$ cat src/rtl/wb_writeback_pkg.sv
// Shared widths, load funct3 encodings and the ALU result payload for writeback.
package wb_writeback_pkg;

  localparam int unsigned XLEN       = 64;
  localparam int unsigned AW         = 5;
  localparam int unsigned FIFO_DEPTH = 2;
  localparam int unsigned CNT_W      = 2;
  localparam int unsigned F3_W       = 3;
  localparam int unsigned OFS_W      = 3;
  localparam int unsigned RCNT_W     = 64;

  localparam logic [F3_W-1:0] LB  = 3'd0;
  localparam logic [F3_W-1:0] LH  = 3'd1;
  localparam logic [F3_W-1:0] LW  = 3'd2;
  localparam logic [F3_W-1:0] LD  = 3'd3;
  localparam logic [F3_W-1:0] LBU = 3'd4;
  localparam logic [F3_W-1:0] LHU = 3'd5;
  localparam logic [F3_W-1:0] LWU = 3'd6;

  typedef struct packed {
    logic [AW-1:0]   rd;
    logic [XLEN-1:0] data;
  } alu_res_t;

endpackage

$ cat src/rtl/wb_writeback_if.sv
// Producer handshakes and register-file write port of the writeback stage.
interface wb_writeback_if;
  import wb_writeback_pkg::*;

  logic              alu_valid;
  logic              alu_ready;
  logic [AW-1:0]     alu_rd;
  logic [XLEN-1:0]   alu_data;

  logic              lsu_valid;
  logic              lsu_ready;
  logic [AW-1:0]     lsu_rd;
  logic [F3_W-1:0]   lsu_funct3;
  logic [OFS_W-1:0]  lsu_addr_lo;
  logic [XLEN-1:0]   lsu_rdata;

  logic              we;
  logic [AW-1:0]     waddr;
  logic [XLEN-1:0]   wdata;
  logic              retire;
  logic [RCNT_W-1:0] retire_cnt;

  modport master (
    output alu_valid, alu_rd, alu_data,
    output lsu_valid, lsu_rd, lsu_funct3, lsu_addr_lo, lsu_rdata,
    input  alu_ready, lsu_ready,
    input  we, waddr, wdata, retire, retire_cnt
  );

  modport slave (
    input  alu_valid, alu_rd, alu_data,
    input  lsu_valid, lsu_rd, lsu_funct3, lsu_addr_lo, lsu_rdata,
    output alu_ready, lsu_ready,
    output we, waddr, wdata, retire, retire_cnt
  );
endinterface

$ cat src/rtl/wb_writeback_load_ext.sv
// Extracts the addressed byte/half/word from a load doubleword and extends it.
module wb_writeback_load_ext
  import wb_writeback_pkg::*;
(
  input  logic [F3_W-1:0]  funct3,
  input  logic [OFS_W-1:0] addr_lo,
  input  logic [XLEN-1:0]  rdata,
  output logic [XLEN-1:0]  data_c,
  output logic             ok_c
);

  logic [7:0]  byte_v;
  logic [15:0] half_v;
  logic [31:0] word_v;

  // Lane select; halfword and word offsets drop their misaligned low bits.
  always_comb begin
    byte_v = rdata[{addr_lo, 3'b000} +: 8];
    half_v = rdata[{addr_lo[2:1], 4'b0000} +: 16];
    word_v = rdata[{addr_lo[2], 5'b00000} +: 32];
  end

  // Extension by load type; funct3 7 is not a load and yields no write.
  always_comb begin
    data_c = '0;
    ok_c   = 1'b1;
    case (funct3)
      LB:      data_c = {{(XLEN-8){byte_v[7]}}, byte_v};
      LBU:     data_c = {{(XLEN-8){1'b0}}, byte_v};
      LH:      data_c = {{(XLEN-16){half_v[15]}}, half_v};
      LHU:     data_c = {{(XLEN-16){1'b0}}, half_v};
      LW:      data_c = {{(XLEN-32){word_v[31]}}, word_v};
      LWU:     data_c = {{(XLEN-32){1'b0}}, word_v};
      LD:      data_c = rdata;
      default: ok_c   = 1'b0;
    endcase
  end

endmodule

$ cat src/rtl/wb_writeback.sv
// Writeback stage: buffers ALU results, extends loads, arbitrates and writes the regfile.
module wb_writeback
  import wb_writeback_pkg::*;
(
  input  logic          clk,
  input  logic          rst,
  wb_writeback_if.slave bus
);

  alu_res_t          fifo_mem [FIFO_DEPTH];
  logic              wptr;
  logic              rptr;
  logic [CNT_W-1:0]  count;
  logic [CNT_W-1:0]  count_nxt;

  logic              alu_push;
  logic              lsu_fire;
  logic              pop;
  logic              sel_valid;
  logic              sel_write;
  logic [AW-1:0]     sel_rd;
  logic [XLEN-1:0]   sel_data;

  logic [XLEN-1:0]   ext_data;
  logic              ext_ok;

  logic              we_q;
  logic [AW-1:0]     waddr_q;
  logic [XLEN-1:0]   wdata_q;
  logic              retire_q;
  logic [RCNT_W-1:0] retire_cnt_q;

  wb_writeback_load_ext u_load_ext (
    .funct3  (bus.lsu_funct3),
    .addr_lo (bus.lsu_addr_lo),
    .rdata   (bus.lsu_rdata),
    .data_c  (ext_data),
    .ok_c    (ext_ok)
  );

  // Readies depend only on occupancy; a full FIFO also stalls the LSU so ALU results drain.
  assign bus.alu_ready = !rst && (count < CNT_W'(FIFO_DEPTH));
  assign bus.lsu_ready = !rst && (count < CNT_W'(FIFO_DEPTH));

  // Arbitration: an accepted load wins, otherwise pop the FIFO head.
  always_comb begin
    alu_push  = bus.alu_valid && bus.alu_ready;
    lsu_fire  = bus.lsu_valid && bus.lsu_ready;
    pop       = !lsu_fire && (count != '0);
    sel_valid = lsu_fire || pop;
    sel_rd    = fifo_mem[rptr].rd;
    sel_data  = fifo_mem[rptr].data;
    sel_write = pop && (fifo_mem[rptr].rd != '0);
    if (lsu_fire) begin
      sel_rd    = bus.lsu_rd;
      sel_data  = ext_data;
      sel_write = ext_ok && (bus.lsu_rd != '0);
    end
    count_nxt = count + CNT_W'(alu_push) - CNT_W'(pop);
  end

  // FIFO storage; contents are don't-care while count is zero.
  always_ff @(posedge clk) begin
    if (alu_push) begin
      fifo_mem[wptr] <= '{rd: bus.alu_rd, data: bus.alu_data};
    end
  end

  // Pointers, occupancy, registered write port and retire accounting.
  always_ff @(posedge clk) begin
    if (rst) begin
      wptr         <= 1'b0;
      rptr         <= 1'b0;
      count        <= '0;
      we_q         <= 1'b0;
      waddr_q      <= '0;
      wdata_q      <= '0;
      retire_q     <= 1'b0;
      retire_cnt_q <= '0;
    end else begin
      if (alu_push) wptr <= ~wptr;
      if (pop)      rptr <= ~rptr;
      count    <= count_nxt;
      we_q     <= sel_write;
      retire_q <= sel_valid;
      if (sel_valid) begin
        waddr_q      <= sel_write ? sel_rd : '0;
        wdata_q      <= sel_write ? sel_data : '0;
        retire_cnt_q <= retire_cnt_q + RCNT_W'(1);
      end
    end
  end

  assign bus.we         = we_q;
  assign bus.waddr      = waddr_q;
  assign bus.wdata      = wdata_q;
  assign bus.retire     = retire_q;
  assign bus.retire_cnt = retire_cnt_q;

endmodule

$ cat src/flat_wrapper.sv
// flat-port wrapper written by rule: the top's interface ports become plain ports
module wb_writeback_flat import wb_writeback_pkg::*;
  (clk, rst, bus_alu_valid, bus_alu_rd, bus_alu_data, bus_lsu_valid, bus_lsu_rd, bus_lsu_funct3, bus_lsu_addr_lo, bus_lsu_rdata, bus_alu_ready, bus_lsu_ready, bus_we, bus_waddr, bus_wdata, bus_retire, bus_retire_cnt);
  wb_writeback_if bus_i ();
  input  logic clk;
  input  logic rst;
  input wire logic [$bits(bus_i.alu_valid)-1:0] bus_alu_valid;
  input wire logic [$bits(bus_i.alu_rd)-1:0] bus_alu_rd;
  input wire logic [$bits(bus_i.alu_data)-1:0] bus_alu_data;
  input wire logic [$bits(bus_i.lsu_valid)-1:0] bus_lsu_valid;
  input wire logic [$bits(bus_i.lsu_rd)-1:0] bus_lsu_rd;
  input wire logic [$bits(bus_i.lsu_funct3)-1:0] bus_lsu_funct3;
  input wire logic [$bits(bus_i.lsu_addr_lo)-1:0] bus_lsu_addr_lo;
  input wire logic [$bits(bus_i.lsu_rdata)-1:0] bus_lsu_rdata;
  output wire logic [$bits(bus_i.alu_ready)-1:0] bus_alu_ready;
  output wire logic [$bits(bus_i.lsu_ready)-1:0] bus_lsu_ready;
  output wire logic [$bits(bus_i.we)-1:0] bus_we;
  output wire logic [$bits(bus_i.waddr)-1:0] bus_waddr;
  output wire logic [$bits(bus_i.wdata)-1:0] bus_wdata;
  output wire logic [$bits(bus_i.retire)-1:0] bus_retire;
  output wire logic [$bits(bus_i.retire_cnt)-1:0] bus_retire_cnt;
  assign bus_i.alu_valid = bus_alu_valid;
  assign bus_i.alu_rd = bus_alu_rd;
  assign bus_i.alu_data = bus_alu_data;
  assign bus_i.lsu_valid = bus_lsu_valid;
  assign bus_i.lsu_rd = bus_lsu_rd;
  assign bus_i.lsu_funct3 = bus_lsu_funct3;
  assign bus_i.lsu_addr_lo = bus_lsu_addr_lo;
  assign bus_i.lsu_rdata = bus_lsu_rdata;
  assign bus_alu_ready = bus_i.alu_ready;
  assign bus_lsu_ready = bus_i.lsu_ready;
  assign bus_we = bus_i.we;
  assign bus_waddr = bus_i.waddr;
  assign bus_wdata = bus_i.wdata;
  assign bus_retire = bus_i.retire;
  assign bus_retire_cnt = bus_i.retire_cnt;
  wb_writeback u_core (.clk(clk), .rst(rst), .bus(bus_i));
endmodule
$ cat config.mk
export PLATFORM = ihp-sg13g2
export DESIGN_NAME = wb_writeback_flat
export DESIGN_NICKNAME = d
export VERILOG_FILES = /design/src/rtl/wb_writeback_pkg.sv /design/src/rtl/wb_writeback_if.sv /design/src/rtl/wb_writeback_load_ext.sv /design/src/rtl/wb_writeback.sv /design/src/flat_wrapper.sv
export SDC_FILE = /design/constraint.sdc
export NUM_CORES = 1
export LEC_CHECK = 0
export ABC_AREA = 1
export BUFFER_PORTS_ARGS = -buffer_cell sg13g2_buf_1
export CAP_MARGIN = 0
export CORE_MARGIN = 20
export CORE_UTILIZATION = 46
export CTS_CLUSTER_DIAMETER = 60
export CTS_CLUSTER_SIZE = 5
export DETAILED_ROUTE_END_ITERATION = 10
export PLACE_DENSITY = 0.75
export SETUP_SLACK_MARGIN = 0.3
export SLEW_MARGIN = 20
export SYNTH_ARGS = -nofsm -noshare
export SYNTH_HDL_FRONTEND = slang
export SYNTH_SLANG_ARGS = --single-unit
$ cat constraint.sdc
create_clock -name clk -period 5.01 [get_ports clk]
set_clock_uncertainty 0.2 [all_clocks]
set_input_delay 1.503 -clock clk [delete_from_list [all_inputs] [get_ports clk]]
set_output_delay 1.503 -clock clk [all_outputs]
set_load 0.05 [all_outputs]
After elaboration in Yosys (flattened, before gate mapping)
Memory sizes are Yosys's and may differ from the RTL's. A register that Yosys moved wholly into a read port is not among the register bits.
Index checks and enable logic that the tools add are counted.
Widths: inputs -> output; s select.
{ "totals": {"out_inout_bits": 137, "regBits": 139, "input_bits": 148, "elab_cells": 49, "mem_count": 1, "mem_bits_rw": 138} }
{ "mem_list": {"columns": ["memory", "depth", "word_bits", "rd", "rd_ports_with_merged_regs", "write_ports", "line", "rtl"], "rows": [
  ["u_core.fifo_mem", 2, 69, 1, 1, 1, "wb_writeback.sv:10", "alu_res_t fifo_mem [FIFO_DEPTH];"]
]} }
{ "op_classes": {"mux": 11, "shifts": 3, "bitwise": 2, "n_addsub": 3, "eq_ne": 6, "n_lt_le_gt_ge": 1, "reduce_logical": 14} }
{ "ops": {"columns": ["op", "n"], "rows": [
  ["$pmux 64 s7", 1],
  ["$mux 64", 2],
  ["$add 64x1->64 const B", 1],
  ["$shiftx 64x7->16", 1],
  ["$shiftx 64x7->32", 1],
  ["$shiftx 64x7->8", 1],
  ["$mux 5", 2],
  ["$reduce_bool 5->1", 2],
  ["$eq 3x3->1 const B", 3],
  ["$reduce_or 7->1", 1],
  ["$eq 3x2->1 const B", 2],
  ["$logic_and 1x1->1", 6],
  ["$mux 1", 6],
  ["$eq 3x1->1 const B", 1],
  ["$logic_not 3->1", 1],
  ["$add 2x1->2", 1],
  ["$logic_not 1->1", 2],
  ["$lt 2x2->1 const B", 1],
  ["$not 1->1", 2],
  ["$reduce_bool 2->1", 1],
  ["$sub 2x1->2", 1],
  ["$logic_or 1x1->1", 1]
]} }

Depth between registers and ports, before layout
{ "logic_depth": {"depth_word": 8, "depth_mapped": 24, "mapped_depth_nobuf": 22} }

Hierarchy
Synthesis repeated with hierarchy kept, for this count alone.
{ "hier_totals": {"cells_unflattened": 1845, "hier_area_um2": 26585.3} }
{ "modules_own_cells": {"columns": ["module", "seq_area_each_um2", "cells_per_inst", "n_inst", "area_each_um2"], "rows": [
  ["wb_writeback", 13618.9, 1523, 1, 23775.1],
  ["wb_writeback_load_ext", 0.0, 322, 1, 2810.2]
]} }

Worst setup path before layout
OpenSTA, ideal clock, no wires.
{ "synth_timing": {"path_kind": "input port to flip-flop", "startpoint": "input port rst", "endpoint": "register u_core.retire_cnt_q[38] (netlist: u_core.bus.retire_cnt[38])", "arrival_time_ns": 3.472, "required_time_ns": 4.694, "setup_slack_ns": 1.222, "cell_stages": 24, "path_buffers": 2, "setup_time_ns": 0.116, "path_cell_list": "buf_8 -> nor2_2 -> nand2_1 -> buf_4 -> nand2_1 -> nand3b_1 -> nor2_2 -> nand2_1 -> nor3_2 -> nand2_2 -> nor2_2 -> nand2_2 -> nor4_2 -> nand2_1 -> inv_2 -> nand2_2 -> nor2_2 -> nand2b_1 -> nor2b_2 -> nand2_2 -> inv_2 -> nand2b_2 -> nand2b_1 -> and2_1"} }
{ "synth_via": {"elab_chain_len": 6} }
{ "synth_rtl": {"columns": ["item", "line", "rtl"], "rows": [
  ["start: declaration", "flat_wrapper.sv:6", "input logic rst;"],
  ["$logic_not 1->1 (*)", null, null],
  ["$logic_and 1x1->1 (*)", null, null],
  ["net bus_alu_ready", "flat_wrapper.sv:15", "output wire logic [$bits(bus_i.alu_ready)-1:0] bus_alu_ready;"],
  ["$logic_and 1x1->1 (*)", "wb_writeback.sv:48", "lsu_fire = bus.lsu_valid && bus.lsu_ready;"],
  ["$logic_not 1->1", "wb_writeback.sv:49", "pop = !lsu_fire && (count != '0);"],
  ["$logic_and 1x1->1", "wb_writeback.sv:49", null],
  ["$logic_or 1x1->1 (*)", "wb_writeback.sv:50", "sel_valid = lsu_fire || pop;"],
  ["end signal: assignment", "wb_writeback.sv:89", "retire_cnt_q <= retire_cnt_q + RCNT_W'(1);"],
  ["end: declaration", "wb_writeback.sv:31", "logic [RCNT_W-1:0] retire_cnt_q;"]
]} }
Mark *: on every way through the listed nets, which the timed path passes. The rest lies on a longest branch.
A chain may end at the register's enable or synchronous reset.

Worst setup path after layout
{ "layout_timing": {"startpoint": "input port rst", "endpoint": "register u_core.retire_cnt_q[38] (netlist: u_core.bus.retire_cnt[38])"} }
{ "layout_via": {"elab_chain_len": 6} }
{ "layout_rtl": {"columns": ["item", "line", "rtl"], "rows": [
  ["$logic_not 1->1", "wb_writeback.sv:43", "assign bus.lsu_ready = !rst && (count < CNT_W'(FIFO_DEPTH));"],
  ["$logic_and 1x1->1", "wb_writeback.sv:43", null],
  ["$logic_and 1x1->1", "wb_writeback.sv:48", null],
  ["$logic_not 1->1", "wb_writeback.sv:49", null],
  ["$logic_and 1x1->1", "wb_writeback.sv:49", null],
  ["$logic_or 1x1->1", "wb_writeback.sv:50", null]
]} }
Several ways; a longest one is shown, not always the timed one.

==> results.ini <==
[outcome]
status=finished with violations
violations=max-fanout violations

[global_routing]
grt_use_total=0.1099
grt_pass1_wl_mm=97.60
antenna_found_initial=0
grt_max_degree=17
grt_pass1_vias=13751
gr-total-overflow=0

[synthesis]
yosys_warnings=1
synth_area_um2=25780
ys_seq_area_frac=0.5284
synthMuxAreaShare=0.004224
syn_inst=1777
syn_avg_cell_area_um2=14.50
synth_comb_area_leader=simple AND/OR/NAND/NOR gates
synth_compound_area_frac=0.1274
ys_types=32
synth_xor_area_frac=0
synthSimpleGateAreaFrac=0.2715
ys_seq_elements=278

[cts]
htree_num_levels=4
ctsHoldBuffers=0
root_buffer=buf_8
clockBufferDepth=3
cts.repair.resized=0
cts_tree=built
clkSinkCount=278
path_clk_slew_ps=20
clkLatencyLatePin_ps=390
cts_made_buffers=75
post-cts-setup-buffer-count=0

[final_layout]
fillers=2957
area_growth_pct=31.25
n_antenna_cell=0
design_area_um2=33830
nNetsFinal=2601
layout-drive-gt1-share=0.04302
post-route-util=0.6213

[floorplanning]
die_y_um=276.7
rows=61
taps=0
design.die.area_um2=76570
die-width_um=276.7
io_pins=285
core_area_um2=54450
start_util=0.4733

[job]
max_cap_viol_count=0

[sta]
fin_ws_ps=1347
fin_crit_sh=0.7311
hold_viol=0
worst_pin_slew_ps=506.1
max_slew_margin=0.7981
setup_viol=0
drv_fanout=1
holdWs_ps=83.27
rsz0062_at_grt=false
finalMaxSlewViolations=0
period_minus_slack_ps=3663
setup-tns-final_ps=0
fmax_mhz=273.0

[detailed_routing]
avgRoutedWirePerCell_um=26.58
route.detailed.drc=0
num_vias=13798
ant_nets=0
via_per_inst=5.600
first_iter_violations=932
routed_wl_mm=65.48
firstDrtPassIters=5

[min_path]
hold_class=reg2reg
min_from=u_core.fifo_mem[0][11]
whs_path_depth=2
whs_endpoint=u_core.fifo_mem[0][11]

[setup_path]
r2r-end=u_core.bus.retire_cnt[38]
worst-r2r-cell-count=22
crit_required_ps=5080
crit_fanout=7
cp.arrival_ps=3740
crit_path_end_kind=flop
path_class=in2reg
timing.rr.start=u_core.count[1]
rrSetupSlack_ps=2340
start_kind=input port

[power]
p_leak_nw=1465
power_density_nw_per_um2=219.4
max-vdd-ir-drop_v=0.005506

[place]
place_congestion=0.5579
post-place-ws_ps=1000
postPlaceCellArea_um2=30100
hpwl_mm=52.94
port_buffers=284

-- cells by family after synthesis --
group / count (synthesis)
and+or+nand+nor: 856
AOI/OAI and AO/OA: 355
buffers and inverters: 281
DFF: 278
muxes: 6
other: 1
-- report_power, final --
part	switching [W]	total, W	internal, W
Clock	0.000879	0.00324	0.00236
Combinational	0.000471	0.000696	0.000226
Sequential	0.000103	0.00349	0.00339
Total	0.00145	0.00742	0.00597
-- synth_stat cells, drive strengths merged --
master / n / area, um^2
nand3: 122 / 1107
a22oi: 7 / 75.94
and3: 2 / 25.40
a221oi: 5 / 72.58
mux2: 6 / 108.9
dfrbpq: 278 / 13620
buf: 111 / 829.2
nand2: 397 / 2899
nand4: 15 / 163.3
tiehi: 1 / 7.258
o21ai: 115 / 1043
nand3b: 33 / 419.1
or2: 1 / 9.072
nor4: 2 / 32.66
inv: 170 / 929.0
nor2b: 20 / 185.1
a21o: 5 / 63.50
nor2: 164 / 1208
and2: 6 / 54.43
a21oi: 223 / 2028
nor3: 62 / 598.8
nand2b: 32 / 295.7
-- how the worst max path moves through the flow --
stage                     startpoint                         to  slack, ps  cells after the start
after floorplan                  rst  u_core.bus.retire_cnt[38]       1220                     24
after global placement           rst  u_core.bus.retire_cnt[38]       1100                     23
after detailed placement         rst  u_core.bus.retire_cnt[38]       1000                     23
after CTS                        rst              bus_alu_ready       1360                      3
after global routing             rst  u_core.bus.retire_cnt[38]       1170                     23
final                            rst  u_core.bus.retire_cnt[38]       1350                     23
-- registers in the layout, summed over array words and instances (netlist names), named ones only --
signal                 flops
u_core.wptr                1
u_core.rptr                1
u_core.bus.wdata          64
u_core.bus.retire          1
u_core.fifo_mem          138
u_core.bus.we              1
u_core.count               2
u_core.bus.waddr           5
u_core.bus.retire_cnt     64
-- layer usage --
layer,vias to the layer above,wire (um),track usage
Metal5,-,133,0.0004477
Metal2,6184,33080,0.2709
Metal1,7098,-,-
Metal3,498,28760,0.1728
Metal4,18,3509,0.006385
-- worst max-delay path: stages --
cell and delay [ps]:
buf_1 80, nor2_2 110, nand2_1 210, nand2_1 100
nand3b_1 170, nor2_2 90, nand2_1 90, nor3_2 120
nand2_2 80, nor2_2 90, nand2_2 80, nor4_2 140
nand2_1 110, inv_2 80, nand2_2 70, nor2_2 90
nand2b_1 110, nor2b_2 100, nand2_2 70, inv_2 60
nand2b_2 60, nand2b_1 40, and2_1 80
-- per-stage QoR --
stage / total power, W / instances
6_report: 0.007423 / 2464
5_1_grt: 0.007631 / 2464
3_5_place_dp: 0.004188 / 2376
3_3_place_gp: 0.004163 / 2376
4_1_cts: 0.007426 / 2464
2_1_floorplan: 0.003947 / 2054
-- cells in the final DEF (no fill, tap or decap), types with 7 or more instances in the layout --
| cell type | instances |
|---|---|
| a21oi_1 | 222 |
| a22oi_1 | 7 |
| buf_1 | 432 |
| buf_16 | 80 |
| dfrbpq_1 | 278 |
| inv_1 | 172 |
| nand2_1 | 392 |
| nand2b_1 | 31 |
| nand3_1 | 122 |
| nand3b_1 | 33 |
| nand4_1 | 15 |
| nor2_1 | 159 |
| nor2b_1 | 19 |
| nor3_1 | 57 |
| o21ai_1 | 115 |
| tiehi | 278 |
-- area by class of cell --
class                           count  area [um^2]  share of cell area
Clock buffer                       83         3700              0.1094
Clock inverter                      5        29.03           0.0008581
Inverter                          170        929.0             0.02746
Multi-Input combinational cell   1217        10390              0.3072
Sequential cell                   278        13620              0.4026
Tie cell                          278         2018             0.05964
Timing Repair Buffer              433         3144             0.09295
Power figures use the tool's default switching activity.
